--- config.mk ---
export PLATFORM = ihp-sg13g2
export DESIGN_NAME = wakeup_irq_ctrl
export DESIGN_NICKNAME = d
export VERILOG_FILES = /design/src/rtl/wakeup_irq_ctrl.sv
export SDC_FILE = /design/constraint.sdc
export NUM_CORES = 1
export LEC_CHECK = 0
export ABC_CLOCK_PERIOD_IN_PS = 2550
export BUFFER_PORTS_ARGS = -buffer_cell sg13g2_buf_4
export CORE_ASPECT_RATIO = 1.2
export CORE_MARGIN = 20
export CORE_UTILIZATION = 50
export CTS_BUF_LIST = sg13g2_buf_8 sg13g2_buf_16
export CTS_CLUSTER_SIZE = 4
export DETAILED_ROUTE_END_ITERATION = 8
export GPL_TIMING_DRIVEN = 0
export HOLD_SLACK_MARGIN = 0.06
export MAX_ROUTING_LAYER = Metal4
export PLACE_DENSITY = 0.87
export SYNTH_ARGS = -nofsm -noshare
export SYNTH_HDL_FRONTEND = slang
export SYNTH_SLANG_ARGS = --single-unit
--- constraint.sdc ---
create_clock -name clk -period 2.55 [get_ports clk]
set_input_delay 0.3825 -clock clk [delete_from_list [all_inputs] [get_ports clk]]
set_output_delay 0.3825 -clock clk [all_outputs]
set_load 0.01 [all_outputs]
--- src/rtl/wakeup_irq_ctrl.sv ---
// Wakeup/interrupt controller for the 20-bit timer counter: drives en/clr, detects
// match or wakeup events and raises a level irq with ack handshake and miss counting.
module wakeup_irq_ctrl #(
  parameter int unsigned CNT_W  = 20,
  parameter int unsigned MISS_W = 4
) (
  input  logic              clk,
  input  logic              rst_n,
  input  logic              cfg_en,
  input  logic              cfg_mode,
  input  logic              cmp_we,
  input  logic [CNT_W-1:0]  cmp_val,
  input  logic [CNT_W-1:0]  cnt_val,
  input  logic              cnt_wakeup,
  output logic              cnt_en,
  output logic              cnt_clr,
  output logic              irq,
  input  logic              irq_ack,
  output logic [MISS_W-1:0] miss_cnt,
  output logic              busy
);

  typedef enum logic [1:0] {
    ST_IDLE,
    ST_ARMED,
    ST_FIRE,
    ST_WAIT_ACK
  } state_t;

  localparam logic [MISS_W-1:0] MISS_MAX = '1;

  state_t            state;
  state_t            state_nxt;
  logic [CNT_W-1:0]  cmp_reg;
  logic [MISS_W-1:0] miss_nxt;
  logic              irq_nxt;
  logic              cnt_en_nxt;
  logic              cnt_clr_nxt;
  logic              busy_nxt;
  logic              evt;

  // Events only count while the counter is actually running.
  assign evt = cnt_en & ((cnt_val == cmp_reg) | cnt_wakeup);

  // Match value; a zero write would make ARMED unreachable, so it is dropped.
  always_ff @(posedge clk or negedge rst_n) begin
    if (!rst_n) begin
      cmp_reg <= '0;
    end else if (cmp_we && (cmp_val != '0)) begin
      cmp_reg <= cmp_val;
    end
  end

  always_ff @(posedge clk or negedge rst_n) begin
    if (!rst_n) begin
      state    <= ST_IDLE;
      miss_cnt <= '0;
      irq      <= 1'b0;
      cnt_en   <= 1'b0;
      cnt_clr  <= 1'b1;
      busy     <= 1'b0;
    end else begin
      state    <= state_nxt;
      miss_cnt <= miss_nxt;
      irq      <= irq_nxt;
      cnt_en   <= cnt_en_nxt;
      cnt_clr  <= cnt_clr_nxt;
      busy     <= busy_nxt;
    end
  end

  // Next state, miss counter and the output values for the next state.
  always_comb begin
    state_nxt   = state;
    miss_nxt    = miss_cnt;
    irq_nxt     = 1'b0;
    cnt_en_nxt  = 1'b0;
    cnt_clr_nxt = 1'b1;
    busy_nxt    = 1'b0;

    if (!cfg_en) begin
      state_nxt = ST_IDLE;
    end else begin
      case (state)
        ST_IDLE: begin
          if (cmp_reg != '0) begin
            state_nxt = ST_ARMED;
          end
        end
        ST_ARMED: begin
          if (evt) begin
            state_nxt = ST_FIRE;
          end
        end
        ST_FIRE: begin
          state_nxt = ST_WAIT_ACK;
        end
        ST_WAIT_ACK: begin
          if (irq_ack) begin
            miss_nxt = '0;
            if (evt) begin
              state_nxt = ST_FIRE;
            end else if (cfg_mode) begin
              state_nxt = ST_ARMED;
            end else begin
              state_nxt = ST_IDLE;
            end
          end else if (evt && (miss_cnt != MISS_MAX)) begin
            miss_nxt = miss_cnt + MISS_W'(1);
          end
        end
        default: begin
          state_nxt = ST_IDLE;
        end
      endcase
    end

    case (state_nxt)
      ST_ARMED: begin
        cnt_en_nxt  = 1'b1;
        cnt_clr_nxt = 1'b0;
        busy_nxt    = 1'b1;
      end
      ST_FIRE: begin
        irq_nxt     = 1'b1;
        cnt_en_nxt  = cfg_mode;
        cnt_clr_nxt = 1'b1;
        busy_nxt    = 1'b1;
      end
      ST_WAIT_ACK: begin
        irq_nxt     = 1'b1;
        cnt_en_nxt  = cfg_mode;
        cnt_clr_nxt = 1'b0;
        busy_nxt    = 1'b1;
      end
      default: begin
        irq_nxt     = 1'b0;
        cnt_en_nxt  = 1'b0;
        cnt_clr_nxt = 1'b1;
        busy_nxt    = 1'b0;
      end
    endcase
  end

endmodule

==> implementation parameters, run 1 <==
Parameter                              Value

Synthesis
  Post-synth top area share    0.5115
  Number of storage elements in the synthesis netlist    29
  Cell area after technology mapping    2778 sq um
  Share of the synthesized area in compound gates (AO/OA/AOI/OAI)    0.05287
  Sequential cell area fraction in the yosys report    0.5115
  Post-Syn Area per Cell    20.13 sq um
  Distinct cell type count after synthesis    23
  Top area cells in the synthesized netlist    sg13g2_dfrbpq_1, sg13g2_mux2_1, sg13g2_xor2_1
  Post-synthesis share of cell area spent on and, or, nand and nor gates    0.1757
  Yosys warns    1
  Xor/xnor share of the synthesized area    0.1045
  Yosys top cell by area    sg13g2_dfrbpq_1
  Net count of the mapped netlist    185
  Post-synthesis mux area share    0.1378
  Cells after Synth    138
  Largest family of logic cells by synthesized area    simple AND/OR/NAND/NOR gates

Finish
  Fraction of final layout cells sized beyond drive strength 1    0.3128
  Flip-flop count of the largest register after layout    20
  Footprint of the multi-input gates    1308 sq um
  Highest-count cells in the layout ignoring fill and taps    sg13g2_buf_4, sg13g2_dfrbpq_1, sg13g2_xor2_1, sg13g2_mux2_1, sg13g2_nor4_1
  Leading cell type in the layout, fill and taps excluded    sg13g2_buf_4
  Number of antenna repair diodes    0
  Filler cell count    204
  Layout net count    257
  Final cell utilization of the core    0.7507
  FF+latch area    1421 sq um
  Area growth from synthesis to layout    38.28%

Floorplan
  Overall die area    13140 sq um
  Floorplan die width    108.0 microns
  Starting density of the core    0.5429
  Tap Cells    0
  IO Pins    55
  Placeable core region    5117 sq um
  Core Rows    20
  Vert. Die Dim    121.7 microns

STA
  Time the worst path needs with I/O delays and setup    1584 ps
  Setup repair after global routing missed its margin    false
  Max-Slew Margin vs Limit    0.8836
  Transition time at the pin with the least slew margin    291.9 ps
  Sum of negative setup slack    0 ps
  Pins over their fanout limit    0
  Period utilization    0.6212
  Worst clock skew    2.395 ps
  Least setup slack across all paths after layout    965.8 ps
  Final setup violation count    0
  Slew Limit Fails    0
  Hold Vio Cnt, Final    0
  Highest achievable clock rate    0.6312 GHz

Worst setup path
  Worst-path fanout max    6
  Arrival time of the worst setup path    1600 ps
  CP endpoint kind    register
  Critical Path Start Type    input pin
  Worst endpoint required time    2560 ps
  Category of the most critical setup path    in -> reg
  Setup slack, reg-to-reg    1010 ps

Clocking
  Sink count of the clock tree    29
  Number of buffers inserted for hold repair after clock tree synthesis    0
  Number of H-tree levels    3
  Buffers inserted during post-CTS setup optimization    0
  Clock-pin slew reported for the worst setup and hold paths after clock tree synthesis    20 ps
  TritonCTS clock tree    built
  Clk Latency, worst-skew pair    170 ps
  Root buffer cell    sg13g2_buf_8
  Maximum clock path buffer count    2
  Post-cts repair resize count    0
  Total CTS buffers    9

Global route
  Wire length of the first global-routing pass    10.16 mm
  Largest net degree at the start of global routing    9
  Total gr overflow    0
  GRT Resource Usage Total    0.1039
  Number of antenna violations at the first check in global routing    0
  Via count of the first global-routing pass    1440

Drt
  Vias post-DR    1352
  Detailed-routing iteration count for the pre-antenna-repair pass    4
  Drt first-iter violations    119
  Routed WL    6.491 mm
  Remaining antenna violation count after routing    0
  Wirelength per Cell    30.76 microns
  Via count normalized by instance count    6.408
  Total DRC errors in the routed layout    0

Power
  Total leakage power    115.4 nW
  Peak VDD IR    0.004102 V
  Power density of the placed cells    328.4 nW/um^2

Placement
  Pre-CTS setup slack    830.6 ps
  Port buffer count    54
  Placed wire-length estimate after detailed placement    5.323 mm
  RePlAce Congestion    0.7278

Min path
  Class of the tightest hold or removal check    reg -> reg

Status
  Result of the run    complete, no violations

Run
  Max-capacitance violation count    0
==> layout make-up <==
| cell class | count | area share |
|---|---|---|
| timing repair buffer | 61 | 0.2173 |
| buffer | 3 | 0.005668 |
| clock inverter | 3 | 0.004251 |
| inverter | 5 | 0.007086 |
| multi-input combinational | 101 | 0.3406 |
| sequential | 29 | 0.3699 |
| clock buffer | 9 | 0.05527 |
==> Yosys cell counts <==
master           instances
sg13g2_buf_1             3
sg13g2_o21ai_1           5
sg13g2_or2_1             1
sg13g2_inv_1             5
sg13g2_nand4_1           3
sg13g2_nor3_1            1
sg13g2_nand2_1           7
sg13g2_a22oi_1           3
sg13g2_a21o_1            1
sg13g2_and3_1            5
sg13g2_or4_1             2
sg13g2_a21oi_1           3
sg13g2_a221oi_1          2
sg13g2_xor2_1           20
sg13g2_nand3_1           8
sg13g2_or3_1             1
sg13g2_and2_1            3
sg13g2_mux2_1           20
sg13g2_nor4_1           12
sg13g2_nor2_1            1
sg13g2_nor4_2            2
sg13g2_dfrbpq_1         29
sg13g2_mux2_2            1
==> power by group <==
group / internal, W / switching (W)
Combinational: 0.000101 / 0.0000622
Sequential: 0.000670 / 0.0000354
Clock: 0.000261 / 0.000131
==> through the flow <==
stage          area, sq um  std cells  hold WS (ps)   power, W
2_1_floorplan         2778        138         317.7  0.0007718
3_3_place_gp          3562        192         309.6  0.0008594
3_5_place_dp          3612        199         321.9  0.0008712
4_1_cts               3841        211         328.3   0.001265
5_1_grt               3841        211         351.1   0.001302
6_report              3841        211         325.7   0.001262
==> worst max-delay path: stages <==
cell             delay, ps
sg13g2_buf_4            60
sg13g2_xor2_1          100
sg13g2_nor4_1          200
sg13g2_nand3_1         270
sg13g2_o21ai_1         330
sg13g2_a21oi_1         140
sg13g2_a221oi_1        120
==> kinds of logic (layout without fill, tap and decap cells) <==
logic type,count (synthesis),count (layout)
flops,29,29
simple gates,46,46
buf+inv,8,81
compound gates,14,14
xor+xnor,20,20
mux,21,21
==> per-layer routing <==
| layer | track usage | up-vias | routed length, microns |
|---|---|---|---|
| Metal5 | - | - | 0 |
| Metal4 | 0.001931 | 0 | 243 |
| Metal1 | - | 676 | - |
| Metal3 | 0.1089 | 43 | 2876 |
| Metal2 | 0.1985 | 633 | 3371 |
==> path summary, 6_finish.rpt <==
check,startpoint,endpoint,depth (start not counted)
worst max-delay path,cnt_val[10],miss_cnt[1],7
worst min-delay path,miss_cnt[0],miss_cnt[0],2
worst max register to register,cmp_reg[1],miss_cnt[1],6
worst min register to register,miss_cnt[0],miss_cnt[0],2
max in group asynchronous,rst_n,cmp_reg[2],3
min in group asynchronous,rst_n,state[0],1
(Power assumes the default switching activity.)
==> inputs of run 2 (changes only) <==
- ABC_CLOCK_PERIOD_IN_PS: 2550 -> 1290
- CORE_UTILIZATION: 50 -> 46
- PLACE_DENSITY: 0.87 -> 0.85
- clock period: 2.55 -> 1.29 ns (I/O delays scaled with it)
==> implementation parameters, run 2 (same netlist as run 1, synthesis figures left out) <==
Parameter                              Value

Status
  Result of the run    complete, no violations

Worst setup path
  Cell type group with the largest total delay on the critical path    simple AND/OR/NAND/NOR gates
  Worst-path fanout max    3 (-3)
  Setup slack, reg-to-reg    20 ps (-990 ps)
  Startpoint of the worst-slack reg-to-reg timing path    cmp_reg[19]
  Critical Path Start Type    register
  Critical-path cell list    xor2_1 > nor4_2 > buf_1 > nand4_1 > o21ai_1 > mux2_1
  Category of the most critical setup path    reg -> reg
  CP endpoint kind    register
  Buf+Inv Stages, Crit Path    1 (unchanged)
  Cell at the slowest stage of the critical path    sg13g2_dfrbpq_2
  CP max stage delay    200 ps (-130 ps)
  Reg2reg path depth    6 (unchanged)
  Arrival time of the worst setup path    1320 ps (-280 ps)
  Stages on the worst setup path    6 (-1)
  Worst endpoint required time    1330 ps (-1230 ps)
  Crit Reg-Reg Endpoint    cnt_en

Floorplan
  Vert. Die Dim    125.1 microns (+2.9%)
  Core Rows    21 (+5.0%)
  IO Pins    55 (unchanged)
  Floorplan die width    110.9 microns (+2.7%)
  Starting density of the core    0.4960 (-0.04696)
  Overall die area    13880 sq um (+5.6%)
  Placeable core region    5601 sq um (+9.5%)
  Tap Cells    0 (unchanged)

Global route
  Via count of the first global-routing pass    1409 (-2.2%)
  Global routing usage on Metal3    0.1057 (-0.003258)
  GR Layer Usage Metal2    0.1726 (-0.02592)
  Layer carrying the most global-route usage    Metal2
  Total gr overflow    0 (unchanged)
  Largest net degree at the start of global routing    9 (unchanged)
  Metal4 track utilization from global routing    0.0006932 (-0.001238)
  Wire length of the first global-routing pass    9.914 mm (-2.4%)
  Number of antenna violations at the first check in global routing    0 (unchanged)
  GRT Resource Usage Total    0.09427 (-0.009616)

Power
  Peak VDD IR    0.005898 V (+44%)
  Power density of the placed cells    636.5 nW/um^2 (+94%)
  Total leakage power    140.4 nW (+22%)

Min path
  Class of the tightest hold or removal check    in -> async

Finish
  Layout net count    264 (+2.7%)
  Leading cell type in the layout, fill and taps excluded    sg13g2_buf_4
  Footprint of the multi-input gates    1355 sq um (+3.6%)
  Flip-flop count of the largest register after layout    20 (unchanged)
  Number of antenna repair diodes    0 (unchanged)
  Area growth from synthesis to layout    42.46%
  Highest-count cells in the layout ignoring fill and taps    sg13g2_buf_4, sg13g2_dfrbpq_1, sg13g2_xor2_1, sg13g2_mux2_1, sg13g2_buf_1
  FF+latch area    1430 sq um (+0.64%)
  Fraction of final layout cells sized beyond drive strength 1    0.3761 (+0.06335)
  Filler cell count    238 (+17%)
  Post-route cell area    3957 sq um (+3.0%)

Placement
  Instance area at placement    3612 sq um (unchanged)
  Placed wire-length estimate after detailed placement    5.272 mm (-0.95%)
  Port buffer count    54 (unchanged)
  Pre-CTS setup slack    -252.2 ps (-1083 ps)
  RePlAce Congestion    0.7284 (about the same)

Clocking
  Number of buffers inserted for hold repair after clock tree synthesis    0 (unchanged)
  Clock-pin slew reported for the worst setup and hold paths after clock tree synthesis    20 ps (about the same)
  Maximum clock path buffer count    2 (unchanged)
  TritonCTS clock tree    built
  Root buffer cell    sg13g2_buf_8
  Number of H-tree levels    3 (unchanged)
  Clk Latency, worst-skew pair    170 ps (about the same)
  Sink count of the clock tree    29 (unchanged)
  Total CTS buffers    9 (unchanged)

Drt
  Total DRC errors in the routed layout    0 (unchanged)
  Drt first-iter violations    68 (-43%)
  Detailed-routing iteration count for the pre-antenna-repair pass    4 (unchanged)
  Wirelength per Cell    30.42 microns (-1.1%)
  Remaining antenna violation count after routing    0 (unchanged)
  Via count normalized by instance count    6.349 (-0.92%)
  Vias post-DR    1384 (+2.4%)
  Routed WL    6.632 mm (+2.2%)

STA
  Least setup slack across all paths after layout    17.11 ps (-948.7 ps)
  Highest achievable clock rate    0.7856 GHz
  Setup repair after global routing missed its margin    true
  Pins over their fanout limit    0 (unchanged)
  Hold Vio Cnt, Final    0 (unchanged)
  Period utilization    0.9867
  Slew Limit Fails    0 (unchanged)
  Final setup violation count    0 (unchanged)
  Transition time at the pin with the least slew margin    242.4 ps (-49.57 ps)
  Max-Slew Margin vs Limit    0.9033 (+0.01977)
  Worst clock skew    2.650 ps (+0.2545 ps)
  Time the worst path needs with I/O delays and setup    1273 ps

Run
  Max-capacitance violation count    0 (unchanged)
-- run 2: changes by cell type in the layout (fill, tap and decap cells not counted), sizes merged --
cell | previous run | this run
buf | 73 | 80
-- run 2: stage by stage --
stage	cells	setup TNS, ps	util	hold WS [ps]	power (W)
finish	218	0	0.7065	208.7	0.002519
global route	218	-157.9	0.7065	200.4	0.002601
floorplan	138	0	-	272.8	0.001526
global placement	192	-1092	0.6359	310.3	0.001700
CTS	213	0	0.6910	200.3	0.002512
detailed placement	199	-3301	0.6450	327.5	0.001721
-- run 2: area by class of cell --
cell class | instances | share of cell area
timing repair buffer | 68 | 0.2260
inverter | 5 | 0.006878
clock inverter | 3 | 0.004127
buffer | 3 | 0.005502
sequential | 29 | 0.3613
multi-input combinational | 101 | 0.3425
clock buffer | 9 | 0.05365
-- run 2: what timing repair did --
action,CTS,global route
endpoints found under the setup margin,6,24
endpoints found under the hold margin,0,0
pin swaps,2,9
setup buffers,2,5
gates resized for setup,1,13
cloned,0,0
-- run 2: worst max path at each step --
stage / from / end / slack [ps]
finish: cmp_reg[19] / cnt_en / 20
global route: cmp_reg[10] / miss_cnt[2] / -50
CTS: cmp_val[0] / cmp_reg[4] / 2
detailed placement: cnt_val[3] / miss_cnt[2] / -250
global placement: cnt_val[10] / miss_cnt[2] / -160
floorplan: cmp_reg[4] / miss_cnt[2] / 100
-- run 2: routing by layer --
layer	vias to the layer above	routed length, microns	part of all wire
Metal1	694	-	-
Metal2	639	3401	0.51
Metal3	51	3025	0.46
Metal4	0	204	0.031
Metal5	-	0	0
-- run 2: worst reg2reg max path: stages, from the launching register on --
cell	delay, ps
sg13g2_dfrbpq_2	200
sg13g2_xor2_1	120
sg13g2_nor4_2	180
sg13g2_buf_1	120
sg13g2_nand4_1	160
sg13g2_o21ai_1	180
sg13g2_mux2_1	200
-- run 2: report_power, final --
| part | switching (W) | internal [W] | total (W) |
|---|---|---|---|
| clock | 0.000263 | 0.000517 | 0.000780 |
| sequential | 0.0000709 | 0.00133 | 0.00140 |
| combinational | 0.000131 | 0.000208 | 0.000339 |
| total | 0.000464 | 0.00205 | 0.00252 |
==> inputs of run 3 (changes only) <==
- ABC_AREA: unset -> 1
- PLACE_DENSITY: 0.85 -> 0.84
==> implementation parameters, run 3 <==
Parameter                              Value

Status
  Result of the run    complete, no violations

Finish
  Number of antenna repair diodes    0 (unchanged)
  Leading cell type in the layout, fill and taps excluded    sg13g2_buf_4
  Area growth from synthesis to layout    43.86%
  Layout net count    313 (+19%)
  Final cell utilization of the core    0.6864 (-0.02012)
  Post-route cell area    4082 sq um (+3.2%)
  Filler cell count    279 (+17%)
  Highest-count cells in the layout ignoring fill and taps    sg13g2_buf_4, sg13g2_nand2_1, sg13g2_inv_1
  FF+latch area    1450 sq um (+1.4%)
  Footprint of the multi-input gates    1335 sq um (-1.5%)
  Fraction of final layout cells sized beyond drive strength 1    0.3858 (+0.009621)
  Flip-flop count of the largest register after layout    20 (unchanged)

Power
  Peak VDD IR    0.003926 V (-33%)
  Psw    0.0004452 W (-4.2%)
  Internal power    0.002015 W (-1.9%)
  Clk network pwr share    0.318 (+0.008)
  Sequential share of power    0.553 (-0.003)
  Total leakage power    151.2 nW (+7.7%)
  Combinational fraction of design power    0.128 (-0.007)
  Switching power share of the total    0.1809 (-0.003493)
  Power density of the placed cells    602.7 nW/um^2 (-5.3%)

Floorplan
  Core Rows    22 (+4.8%)
  Starting density of the core    0.4771 (-0.01883)
  Vert. Die Dim    126.0 microns (+0.73%)
  Floorplan die width    111.7 microns (+0.69%)
  Tap Cells    0 (unchanged)
  Overall die area    14080 sq um (+1.4%)
  IO Pins    55 (unchanged)
  Placeable core region    5948 sq um (+6.2%)

Drt
  Routed length on Metal4    115 microns (-44%)
  Metal3 wire length    2.569 mm (-15%)
  Vias post-DR    1408 (+1.7%)
  Total DRC errors in the routed layout    0 (unchanged)
  Routed WL    6.263 mm (-5.6%)
  Wirelength per Cell    23.46 microns (-23%)
  Detailed-routing iteration count for the pre-antenna-repair pass    4 (unchanged)
  Drt first-iter violations    85 (+25%)
  Metal2 wire length    3.578 mm (+5.2%)
  Remaining antenna violation count after routing    0 (unchanged)
  Via count normalized by instance count    5.273 (-17%)

Global route
  GRT Resource Usage Total    0.08645 (-0.007826)
  Largest net degree at the start of global routing    9 (unchanged)
  Number of antenna violations at the first check in global routing    0 (unchanged)
  Total gr overflow    0 (unchanged)
  Via count of the first global-routing pass    1442 (+2.3%)
  Wire length of the first global-routing pass    9.172 mm (-7.5%)

Clocking
  Number of H-tree levels    3 (unchanged)
  Root buffer cell    sg13g2_buf_8
  Clk Latency, worst-skew pair    170 ps (about the same)
  Clock-pin slew reported for the worst setup and hold paths after clock tree synthesis    30 ps (about the same)
  TritonCTS clock tree    built
  Number of buffers inserted for hold repair after clock tree synthesis    0 (unchanged)
  Maximum clock path buffer count    2 (unchanged)
  Total CTS buffers    9 (unchanged)
  Sink count of the clock tree    29 (unchanged)

Placement
  Placed wire-length estimate after detailed placement    4.972 mm (-5.7%)
  Port buffer count    54 (unchanged)
  Instance area at placement    3680 sq um (+1.9%)
  RePlAce Congestion    0.6343 (-13%)

Worst setup path
  Category of the most critical setup path    reg -> reg
  Critical-path cell list    nand2b_1 > nand2_2 > nor2_2 > nand2_1 > nor2_2 > nand3_1 > nand2_2 > buf_1 > nand3_1 > nand2b_1 > nand2_2 > nand2_2 > nand2_1
  Arrival time of the worst setup path    1320 ps (about the same)
  CP max stage delay    190 ps (about the same)
  Critical Path Start Type    register
  Most common cell on crit path    sg13g2_nand2_2
  Worst endpoint required time    1340 ps (about the same)
  CP endpoint kind    register
  Worst-path fanout max    4 (+1)
  Cell at the slowest stage of the critical path    sg13g2_dfrbpq_2

Synthesis
  Yosys warns    1 (unchanged)
  Sequential cell area fraction in the yosys report    0.5006 (-0.01081)
  Post-Syn Area per Cell    15.51 sq um (-23%)
  Most frequent cells after synthesis    sg13g2_nand2_1, sg13g2_dfrbpq_1, sg13g2_inv_1
  Cell area after technology mapping    2838 sq um (+2.2%)
  Yosys top cell by area    sg13g2_dfrbpq_1
  Distinct cell type count after synthesis    20 (-13%)
  Cells after Synth    183 (+33%)
  Top area cells in the synthesized netlist    sg13g2_dfrbpq_1, sg13g2_nand2_1, sg13g2_o21ai_1
  Top-count cell post-synth    sg13g2_nand2_1
  Post-synth top area share    0.5006 (-0.01081)
  Ys flop type    sg13g2_dfrbpq_1
  Number of storage elements in the synthesis netlist    29 (unchanged)
  Net count of the mapped netlist    230 (+24%)

STA
  Setup repair after global routing missed its margin    true
  Transition time at the pin with the least slew margin    243.0 ps (+0.6742 ps)
  Final setup violation count    0 (unchanged)
  Pins over their fanout limit    0 (unchanged)
  Slew Limit Fails    0 (unchanged)
  Hold Vio Cnt, Final    0 (unchanged)
  Sum of negative setup slack    0 ps (unchanged)
  Time the worst path needs with I/O delays and setup    1271 ps (-2.012 ps)
  Highest achievable clock rate    0.7869 GHz (+0.16%)
  Worst clock skew    2.283 ps (-0.3665 ps)
  Period utilization    0.9852 (-0.001560)
  Max-Slew Margin vs Limit    0.9031 (about the same)

Run
  Max-capacitance violation count    0 (unchanged)

Min path
  Class of the tightest hold or removal check    in -> reg
==> run 3: changes by cell type after synthesis, moves of 5 or more <==
| cell | previous run | this run |
|---|---|---|
| sg13g2_xor2_1 | 20 | 11 |
| sg13g2_nor2_1 | 1 | 11 |
| sg13g2_nand2_1 | 7 | 38 |
| sg13g2_nor4_1 | 12 | 6 |
| sg13g2_inv_1 | 5 | 23 |
| sg13g2_o21ai_1 | 5 | 18 |
| sg13g2_xnor2_1 | 0 | 7 |
| sg13g2_and3_1 | 5 | 0 |
| sg13g2_mux2_1 | 20 | 8 |
| sg13g2_nand2b_1 | 0 | 6 |
==> run 3: layer usage <==
layer | track usage | vias to the layer above | part of all wire
Metal1 | - | 784 | -
Metal2 | 0.1712 | 600 | 0.57
Metal3 | 0.08772 | 24 | 0.41
Metal4 | 0 | 0 | 0.018
Metal5 | - | - | 0
==> run 3: repair_timing <==
item,in CTS,in global routing
setup buffers,0,10
pin swaps,0,20
endpoints found under the setup margin,7,20
gates resized for setup,2,33
==> run 3: power groups by stage <==
stage / combinational [W] / clock [W] / sequential, W
after floorplan: 0.000133 / 0 / 0.00135
after global placement: 0.000272 / 0 / 0.00135
after detailed placement: 0.000284 / 0 / 0.00136
after CTS: 0.000288 / 0.000788 / 0.00135
after global routing: 0.000345 / 0.000824 / 0.00137
final: 0.000316 / 0.000783 / 0.00136
==> run 3: layout make-up <==
type | count | area share
Clock inverter | 3 | 0.004000
Buffer | 3 | 0.006222
Sequential cell | 29 | 0.3551
Clock buffer | 9 | 0.05200
Timing Repair Buffer | 72 | 0.2244
Multi-Input combinational cell | 128 | 0.3271
Inverter | 23 | 0.03111
==> run 3: kinds of logic after synthesis <==
| logic type | share of synthesized area |
|---|---|
| AOI/OAI and AO/OA | 0.06394 |
| DFF | 0.5006 |
| muxes | 0.05115 |
| xor gates and xnor gates | 0.09207 |
| buffers and inverters | 0.05307 |
| and+or+nand+nor | 0.2391 |
==> run 3: worst paths after layout <==
check | slack, ps | endpoint | from | cells after the start
setup / recovery | 20 | cnt_en | cmp_reg[0] | 13
hold / removal | 200 | cnt_en | cfg_mode | 3
setup reg to reg | 20 | cnt_en | cmp_reg[0] | 13
hold reg to reg | 310 | cmp_reg[0] | cmp_reg[0] | 2
max in group asynchronous | 380 | cmp_reg[8] | rst_n | 4
min in group asynchronous | 340 | cmp_reg[19] | rst_n | 2
==> run 3: critical path, delay by kind of cell (launching register included) <==
kind | cells | cell delay [ps]
flops | 1 | 190
buf+inv | 1 | 80
simple gates | 12 | 870
==> run 3: stage by stage <==
step | worst slack (ps) | power [W] | hold WS (ps) | cells
floorplan | 232.3 | 0.001479 | 287.2 | 183
finish | 19.12 | 0.002461 | 196.5 | 267
global placement | -51.65 | 0.001627 | 296.7 | 237
CTS | 26.40 | 0.002425 | 188.8 | 257
detailed placement | -188.3 | 0.001640 | 303.5 | 245
global route | -99.69 | 0.002537 | 192.3 | 267
